--- src/rtl/fpu_issue_scheduler.sv ---
// Issue scheduler for multi-cycle FPU ops: start pulse, latency count, ID stall on hazards, writeback strobe.
// Optional stall-cycle performance counter enabled by defining FPU_SCHED_PERF_EN.
module fpu_issue_scheduler #(
  parameter int LAT_ADD  = 2,
  parameter int LAT_MUL  = 3,
  parameter int LAT_DIV  = 10,
  parameter int LAT_SQRT = 14,
  parameter int CNT_W    = 4
) (
  input  logic        clk,
  input  logic        rstn,
  input  logic        fpu_issue_id,
  input  logic [6:0]  funct7_id,
  input  logic [4:0]  rd_id,
  input  logic [4:0]  rs1_id,
  input  logic [4:0]  rs2_id,
  input  logic        rs1_fpu_id,
  input  logic        rs2_fpu_id,
  input  logic        fwr_id,
  input  logic        flush,
  output logic        stall_id,
  output logic        fpu_start,
  output logic [1:0]  fpu_op,
  output logic        fpu_abort,
  output logic        wb_valid,
  output logic [4:0]  wb_rd,
  output logic        busy,
  output logic [31:0] perf_stall_cnt
);

  localparam logic [6:0] F7_ADD  = 7'b0000000;
  localparam logic [6:0] F7_SUB  = 7'b0000100;
  localparam logic [6:0] F7_MUL  = 7'b0001000;
  localparam logic [6:0] F7_DIV  = 7'b0001100;
  localparam logic [6:0] F7_SQRT = 7'b0101100;

  typedef enum logic {IDLE = 1'b0, EXEC = 1'b1} state_e;

  state_e           state_q, state_d;
  logic [CNT_W-1:0] cnt_q, cnt_d;
  logic [4:0]       pend_rd_q, pend_rd_d;

  logic             mc;
  logic [1:0]       op_class;
  logic [CNT_W-1:0] lat_m1;
  logic             done;
  logic             hazard;
  logic             start;

  always_comb begin
    mc       = 1'b0;
    op_class = 2'd0;
    lat_m1   = '0;
    case (funct7_id)
      F7_ADD, F7_SUB: begin
        mc = fpu_issue_id; op_class = 2'd0; lat_m1 = CNT_W'(LAT_ADD - 1);
      end
      F7_MUL: begin
        mc = fpu_issue_id; op_class = 2'd1; lat_m1 = CNT_W'(LAT_MUL - 1);
      end
      F7_DIV: begin
        mc = fpu_issue_id; op_class = 2'd2; lat_m1 = CNT_W'(LAT_DIV - 1);
      end
      F7_SQRT: begin
        mc = fpu_issue_id; op_class = 2'd3; lat_m1 = CNT_W'(LAT_SQRT - 1);
      end
      default: ;
    endcase
  end

  assign busy = (state_q == EXEC);
  assign done = busy & (cnt_q == '0);

  // The pending destination is released in the done cycle so a dependent op issues with no bubble.
  assign hazard = busy & ~done & ((rs1_fpu_id & (rs1_id == pend_rd_q)) |
                                  (rs2_fpu_id & (rs2_id == pend_rd_q)) |
                                  (fwr_id & (rd_id == pend_rd_q)) | mc);
  assign stall_id  = hazard & ~flush;
  assign start     = mc & ~flush & (~busy | done);
  assign fpu_start = start;
  assign fpu_op    = start ? op_class : 2'd0;
  assign fpu_abort = busy & flush;
  assign wb_valid  = done & ~flush;
  assign wb_rd     = wb_valid ? pend_rd_q : 5'd0;

  always_comb begin
    state_d   = state_q;
    cnt_d     = cnt_q;
    pend_rd_d = pend_rd_q;
    if (busy) begin
      if (flush) begin
        state_d = IDLE;
        cnt_d   = '0;
      end else if (done) begin
        state_d = IDLE;
      end else begin
        cnt_d = cnt_q - 1'b1;
      end
    end
    if (start) begin
      state_d   = EXEC;
      cnt_d     = lat_m1;
      pend_rd_d = rd_id;
    end
  end

  always_ff @(posedge clk or negedge rstn) begin
    if (!rstn) begin
      state_q   <= IDLE;
      cnt_q     <= '0;
      pend_rd_q <= 5'd0;
    end else begin
      state_q   <= state_d;
      cnt_q     <= cnt_d;
      pend_rd_q <= pend_rd_d;
    end
  end

`ifdef FPU_SCHED_PERF_EN
  logic [31:0] perf_q, perf_d;

  always_comb begin
    perf_d = perf_q;
    if (stall_id && (perf_q != 32'hFFFF_FFFF)) perf_d = perf_q + 32'd1;
  end

  always_ff @(posedge clk or negedge rstn) begin
    if (!rstn) perf_q <= 32'd0;
    else       perf_q <= perf_d;
  end

  assign perf_stall_cnt = perf_q;
`else
  assign perf_stall_cnt = 32'd0;
`endif

endmodule

--- config.mk ---
export PLATFORM = ihp-sg13g2
export DESIGN_NAME = fpu_issue_scheduler
export DESIGN_NICKNAME = d
export VERILOG_FILES = /design/src/rtl/fpu_issue_scheduler.sv
export SDC_FILE = /design/constraint.sdc
export NUM_CORES = 1
export LEC_CHECK = 0
export BUFFER_PORTS_ARGS = -buffer_cell sg13g2_buf_2
export CAP_MARGIN = 25
export CORE_AREA = 18 18 81 84
export CTS_CLUSTER_SIZE = 5
export DETAILED_ROUTE_END_ITERATION = 16
export DIE_AREA = 0 0 99 102
export PLACE_DENSITY = 0.84
export SYNTH_ARGS = -nofsm -noshare
export SYNTH_HDL_FRONTEND = slang
export SYNTH_SLANG_ARGS = --single-unit
--- constraint.sdc ---
create_clock -name clk -period 1.6 [get_ports clk]
set_clock_uncertainty 0.1 [all_clocks]
set_input_delay 0.16 -clock clk [delete_from_list [all_inputs] [get_ports clk]]
set_output_delay 0.16 -clock clk [all_outputs]
set_load 0.05 [all_outputs]
==> results.cfg, run 1 <==
[run_status]
status = finished clean

[clock_tree]
cts_tree = built
cts_hold_buffers = 0
postCtsSetupBuffers = 0
numClockSinks = 10
cts_made_buffers = 3
cts-root-buf = buf_2
htree_levels = 1
cts_buffer_depth = 2
clk_pin_slew_worst_paths_ns = 0.06
ctsResizeCount = 0
clk_latency_ns = 0.16

[synthesis]
synthTopCellsByArea = dfrbpq_1 (30%), buf_1 (14%), xor2_1 (11%), mux2_2 (6.1%), and2_1 (4.4%)
synth_largest_area_cell = dfrbpq_1
synth-seq-cells = 10
syn_avg_cell_area_sq_um = 13.3
synth_flop_cell = dfrbpq_1
synthesis.area_sq_um = 1650
ys_warn_count = 1
synth_cells = 124
ys_seq_area_share_pct = 29.8
ys_types = 28
yosysTopAreaCellShare_pct = 29.8

[floorplan]
die_area_sq_um = 10100
ios = 73
rows = 17
die_h_um = 102
fp.dieW_um = 99
n_tap_cell = 0
initial_utilization_pct = 41.0
fp.coreArea_sq_um = 4010

[route]
detail-route-antenna-nets = 0
drc_errors = 0
vias = 856
drtPass1Iterations = 4
wl_per_cell_um = 25.4
wl_um = 4270
viasPerCell = 5.10
dr.first_iter.drc_count = 78

[timing]
fmax_mhz = 697
hold_viol = 0
worst_slew_pin_slew_ns = 0.253
relSlewSlack_pct = 89.9
setup_viol = 0
fanout_violations = 0
worst_hold_slack_ns = 0.0909
finalSetupTns_ns = 0
min_period_over_period_pct = 89.7
fin_crit_ns = 1.43
drv_slew = 0
rsz0062_at_grt = false

[global_route]
overflow = 0
antenna_found_initial = 0
grt_use_total_pct = 6.00
grt_pass1_wl_um = 6430
grt_max_degree = 9
grt_pass1_vias = 890

[place]
place_area_sq_um = 2010
portBuffers = 40
dpl.hpwl_um = 3800
gp_congestion = 0.530

[pwr]
peakVddDrop_v = 0.00308
p_leak_nw = 129
powerDensity_nw_per_um2 = 370

[finish]
final_cell_area_sq_um = 2050
layout_commonest_cell = buf_2
layout-drive-gt1-share_pct = 31.5
layout_common_cells = buf_2 (43), tielo (32), xor2_1 (12)
synthToLayoutAreaGrowth_pct = 24.6
fin_nets = 199
num_antenna_cells = 0
n_fill_cell = 259

[setup_path]
cp_max_fo = 5
path_class = flop to primary output
critPathRequiredTime_ns = 1.34
arrival_ns = 1.17
start_kind = flop
worst_setup_path_end_kind = primary output

[worst_hold_path]
hp-class = input port to asynchronous set/reset pin

[flow_run]
max-cap-violations = 0
==> cell families (layout without fill, tap and decap cells) <==
logic type / count (synthesis) / after routing / synth area share (%)
AO/OA/AOI/OAI: 11 / 11 / 7.16
flip-flops: 10 / 10 / 29.8
multiplexers: 5 / 5 / 6.06
XOR/XNOR: 16 / 16 / 14.1
buffers and inverters: 36 / 49 / 16.0
other: 1 / 32 / 0.441
AND/OR/NAND/NOR: 45 / 45 / 26.5
==> power breakdown <==
part / switching, mW / internal (mW)
Sequential: 0.0430 / 0.396
Clock: 0.0470 / 0.0372
Combinational: 0.148 / 0.0887
==> sequential cells by signal, indices dropped and copies added, names as in the netlist <==
name,flops
cnt_q,4
pend_rd_q,5
busy,1
==> cell usage after synthesis, types with 3 or more instances <==
library cell and n:
a21oi_1 3, and2_1 8, buf_1 32, dfrbpq_1 10, inv_1 3, mux2_2 5
nand2_1 6, nand3_1 8, nor2_1 3, nor2b_1 5, nor4_1 3, o21ai_1 3
xnor2_1 4, xor2_1 12
==> final timing paths <==
| check | startpoint | endpoint | slack [ns] | cells after the start |
|---|---|---|---|---|
| max | cnt_q[0]$_DFFE_PN0P_ | fpu_op[1] | 0.17 | 4 |
| min | rstn | pend_rd_q[4]$_DFFE_PN0P_ | 0.09 | 1 |
| max reg2reg | cnt_q[0]$_DFFE_PN0P_ | pend_rd_q[2]$_DFFE_PN0P_ | 0.31 | 5 |
| min reg2reg | cnt_q[3]$_DFFE_PN0P_ | cnt_q[3]$_DFFE_PN0P_ | 0.26 | 2 |
| max in group asynchronous | rstn | pend_rd_q[0]$_DFFE_PN0P_ | 1.06 | 2 |
| min in group clk | funct7_id[3] | cnt_q[1]$_DFFE_PN0P_ | 0.12 | 3 |
==> per-stage QoR <==
| step | cells | utilization, % | worst slack (ns) | total power [mW] |
|---|---|---|---|---|
| after floorplan | 155 | - | 0.185 | 0.623 |
| after global placement | 165 | 50.2 | 0.273 | 0.656 |
| after detailed placement | 165 | 50.2 | 0.267 | 0.673 |
| after CTS | 168 | 50.9 | 0.104 | 0.754 |
| after global routing | 168 | 51.1 | 0.0479 | 0.801 |
| final | 168 | 51.1 | 0.165 | 0.760 |
==> layout make-up <==
| cell class | count | area [sq um] | area share, % |
|---|---|---|---|
| clock buffers | 3 | 27.2 | 1.33 |
| inverters | 3 | 16.3 | 0.796 |
| flip-flops and latches | 10 | 490 | 23.9 |
| tie cells | 32 | 232 | 11.3 |
| repair buffers | 43 | 385 | 18.8 |
| multi-input cells | 77 | 900 | 43.9 |
==> per-layer routing <==
layer	track usage [%]	up-vias	wire, um
Metal1	-	449	-
Metal3	7.28	38	1530
Metal4	0	0	152
Metal5	0	-	0
Metal2	17.8	369	2590
==> worst max-delay path, cell delays in order, from the launching register on <==
cell	delay, ns
dfrbpq_1	0.23
or4_1	0.29
and2_1	0.12
nor4_2	0.18
buf_2	0.20
Note: power is estimated with default switching activity, not from simulation.
==> inputs of run 2 (changes only) <==
Settings changed: CAP_MARGIN 25 to not set, GPL_TIMING_DRIVEN set to 0.
==> results.cfg, run 2 (same netlist as run 1, synthesis figures left out) <==
[setup_path]
r2r_start = cnt_q[0]$_DFFE_PN0P_
reg2reg_depth = 6
path_buf_inv = 2
path_class = flop to primary output
cp-startpoint = busy$_DFF_PN0_
worst_setup_path_end_kind = primary output
critPathMaxStageDelay_ns = 0.21
critPathRequiredTime_ns = 1.34
crit_cells = 5
crit_slowest_cell = dfrbpq_1
endpoint = wb_rd[4]
reg2reg_to = cnt_q[0]$_DFFE_PN0P_
path_cells = buf_1 > nor2b_1 > nor2b_2 > and2_1 > buf_2
cp_top_family = simple AND/OR/NAND/NOR gates
cp_max_fo = 8
start_kind = flop
arrival_ns = 1.20
reg2reg_slack_ns = 0.38

[run_status]
status = finished clean

[floorplan]
initial_utilization_pct = 41.0
ios = 73
die_area_sq_um = 10100
fp.coreArea_sq_um = 4010
die_h_um = 102
fp.dieW_um = 99
n_tap_cell = 0
rows = 17

[timing]
finalSetupTns_ns = 0
worst_hold_slack_ns = 0.0864
min_period_over_period_pct = 90.9
relSlewSlack_pct = 90.9
fanout_violations = 0
setup_viol = 0
fin_crit_ns = 1.46
layout_setup_ws_ns = 0.145
worst_slew_pin_slew_ns = 0.228
drv_slew = 0
fmax_mhz = 687
rsz0062_at_grt = false
hold_viol = 0

[route]
drtPass1Iterations = 4
detail-route-antenna-nets = 0
wl_metal4_um = 30
wl_um = 4120
routed-wl-metal3_um = 1490
metal2Wirelength_um = 2600
viasPerCell = 4.31
drc_errors = 0
vias = 862
dr.first_iter.drc_count = 56
wl_per_cell_um = 20.6

[finish]
finalCoreUtilization_pct = 56.8
synthToLayoutAreaGrowth_pct = 38.5
num_antenna_cells = 0
final_cell_area_sq_um = 2280
layout-drive-gt1-share_pct = 26.5
largest_register_ff_count = 5
layout_common_cells = buf_2 (43), buf_1 (34), tielo (32)
layout_commonest_cell = buf_2
regMostFlops = pend_rd_q
fin_nets = 231
stdcell_count = 200

[global_route]
busiest_layer = Metal2
grt_pass1_vias = 948
grt_use_metal3_pct = 7.40
grt_max_degree = 9
antenna_found_initial = 0
grt_use_total_pct = 5.74
globalRoutemetal4Util_pct = 0
grt_use_metal2_pct = 16.5
overflow = 0
grt_pass1_wl_um = 6360

[place]
place_area_sq_um = 2250
portBuffers = 40
gp_congestion = 0.528
dpl.hpwl_um = 3670
place_ws_ns = 0.273
dp_cells = 197

[clock_tree]
cts_made_buffers = 3
clk_pin_slew_worst_paths_ns = 0.06
cts_tree = built
ctsResizeCount = 0
cts_buffer_depth = 2
clk_latency_ns = 0.16
cts-root-buf = buf_2
numClockSinks = 10
cts_hold_buffers = 0
postCtsSetupBuffers = 0
htree_levels = 1

[pwr]
p_leak_nw = 116
peakVddDrop_v = 0.00183
powerDensity_nw_per_um2 = 338
power.total_mw = 0.770

[worst_hold_path]
hp-class = input port to asynchronous set/reset pin

[flow_run]
max-cap-violations = 0
run 2: cell count changes in the layout (fill, tap and decap cells not counted), sizes merged:
cell,change
buf,+32
run 2: report_power, final:
| part | switching (mW) | internal, mW | total (mW) |
|---|---|---|---|
| logic | 0.145 | 0.100 | 0.246 |
| registers | 0.0412 | 0.396 | 0.437 |
| clock network | 0.0494 | 0.0373 | 0.0868 |
run 2: worst min path at each step:
stage | start | to | depth (start not counted)
3_3_place_gp | cnt_q[3]$_DFFE_PN0P_ | cnt_q[3]$_DFFE_PN0P_ | 2
6_report | rstn | cnt_q[3]$_DFFE_PN0P_ | 1
2_1_floorplan | flush | cnt_q[2]$_DFFE_PN0P_ | 1
3_5_place_dp | cnt_q[3]$_DFFE_PN0P_ | cnt_q[3]$_DFFE_PN0P_ | 2
5_1_grt | rstn | cnt_q[3]$_DFFE_PN0P_ | 1
4_1_cts | rstn | cnt_q[3]$_DFFE_PN0P_ | 1
run 2: final cells by class:
class                           instances  area [sq um]
Buffer                                 33           247
Clock buffer                            3          27.2
Fill cell                             249          1730
Inverter                                3          16.3
Multi-Input combinational cell         77           889
Sequential cell                        10           490
Tie cell                               32           232
Timing Repair Buffer                   42           377
run 2: worst register-to-register path, stage by stage, from the launching register on:
cell and delay, ns:
dfrbpq_1 0.23, or4_1 0.29, nand2_1 0.08, nand3_1 0.08, buf_4 0.12, a221oi_1 0.15, a21oi_1 0.05
run 2: metal layers:
| layer | vias up | share of wire [%] |
|---|---|---|
| Metal1 | 514 | - |
| Metal2 | 339 | 63 |
| Metal3 | 9 | 36 |
| Metal4 | 0 | 0.73 |
| Metal5 | - | 0 |
==> inputs of run 3 (changes only) <==
Settings changed: REMOVE_ABC_BUFFERS set to 1.
==> results.cfg, run 3 (same netlist as run 1, synthesis figures left out) <==
[setup_path]
path_cells = buf_1 > nor2b_1 > nor2b_2 > and2_1 > buf_2
worst_setup_path_end_kind = primary output
cp_max_fo = 8
arrival_ns = 1.19
critPathMaxStageDelay_ns = 0.21
crit_slowest_cell = nor2b_2
critPathRequiredTime_ns = 1.34
start_kind = flop
path_class = flop to primary output

[timing]
rsz0062_at_grt = false
worst_hold_slack_ns = 0.0736
setup_viol = 0
fmax_mhz = 688
fin_crit_ns = 1.45
worst_slew_pin_slew_ns = 0.237
relSlewSlack_pct = 90.5
min_period_over_period_pct = 90.8
drv_slew = 0
finalSetupTns_ns = 0
fanout_violations = 0
hold_viol = 0
layout_setup_ws_ns = 0.147

[finish]
layout-drive-gt1-share_pct = 30.8
n_fill_cell = 246
num_antenna_cells = 0
largest_register_ff_count = 5
fin_nets = 203
final_cell_area_sq_um = 2080
multi_input_area_sq_um = 889
layout_commonest_cell = buf_2
regMostFlops = pend_rd_q
synthToLayoutAreaGrowth_pct = 26.1
layout_common_cells = buf_2 (43), tielo (32), xor2_1 (12)
stdcell_count = 172
ff_latch_area_sq_um = 490
finalCoreUtilization_pct = 51.8

[place]
dpl.hpwl_um = 3630
portBuffers = 40
place_ws_ns = 0.0922
place_area_sq_um = 2000
gp_congestion = 0.583
dp_cells = 164

[floorplan]
fp.coreArea_sq_um = 4010
initial_utilization_pct = 41.0
ios = 73
die_area_sq_um = 10100
n_tap_cell = 0
rows = 17
die_h_um = 102
fp.dieW_um = 99

[global_route]
grt_use_total_pct = 5.58
antenna_found_initial = 0
grt_pass1_wl_um = 6130
overflow = 0
grt_pass1_vias = 917
grt_max_degree = 9

[route]
vias = 834
routed-wl-metal3_um = 2120
viasPerCell = 4.85
detail-route-antenna-nets = 0
dr.first_iter.drc_count = 60
wl_per_cell_um = 24.3
drtPass1Iterations = 4
wl_um = 4180
metal2Wirelength_um = 2040
drc_errors = 0
wl_metal4_um = 20

[clock_tree]
htree_levels = 1
clk_latency_ns = 0.16
cts-root-buf = buf_2
clk_pin_slew_worst_paths_ns = 0.06
cts_buffer_depth = 2
cts_tree = built
cts_hold_buffers = 0
cts_made_buffers = 3
numClockSinks = 10

[pwr]
powerDensity_nw_per_um2 = 366
power.total_mw = 0.760
p_leak_nw = 130
peakVddDrop_v = 0.00295

[worst_hold_path]
hp-class = input port to asynchronous set/reset pin

[run_status]
status = finished clean

[flow_run]
max-cap-violations = 0
## run 3: path summary, 6_finish.rpt
kind,startpoint,end,slack (ns),cells past startpoint
worst min-delay path,rstn,pend_rd_q[3]$_DFFE_PN0P_,0.07,1
worst min register to register,cnt_q[3]$_DFFE_PN0P_,cnt_q[3]$_DFFE_PN0P_,0.24,2
min in group clk,funct7_id[3],cnt_q[1]$_DFFE_PN0P_,0.11,3
worst max-delay path,busy$_DFF_PN0_,wb_rd[4],0.15,5
max in group asynchronous,rstn,pend_rd_q[0]$_DFFE_PN0P_,1.03,2
worst max register to register,cnt_q[0]$_DFFE_PN0P_,pend_rd_q[1]$_DFFE_PN0P_,0.36,6
## run 3: layer usage
| metal | track usage [%] | up-vias | part of all wire, % |
|---|---|---|---|
| Metal5 | 0 | - | 0 |
| Metal3 | 9.66 | 8 | 51 |
| Metal4 | 0 | 0 | 0.48 |
| Metal1 | - | 459 | - |
| Metal2 | 12.9 | 367 | 49 |
## run 3: worst max-delay path, delay by kind of cell, from the launching register on
kind                   cells  cell delay, ns
AND/OR/NAND/NOR            3            0.53
buffers and inverters      2            0.29
flip-flops                 1            0.20
## run 3: timing repair
item,4_1_cts,5_1_grt
resized for setup,0,1
setup buffers,0,5
setup endpoints to repair,0,6
## run 3: cell type report
cell class | count | share of cell area (%)
Multi-Input combinational cell | 77 | 42.8
Clock buffer | 3 | 1.31
Timing Repair Buffer | 47 | 20.3
Sequential cell | 10 | 23.6
Inverter | 3 | 0.787
Tie cell | 32 | 11.2
## run 3: power breakdown
group,internal (mW),switching (mW)
Sequential,0.396,0.0385
Clock,0.0373,0.0516
Combinational,0.0885,0.149
Total,0.521,0.239
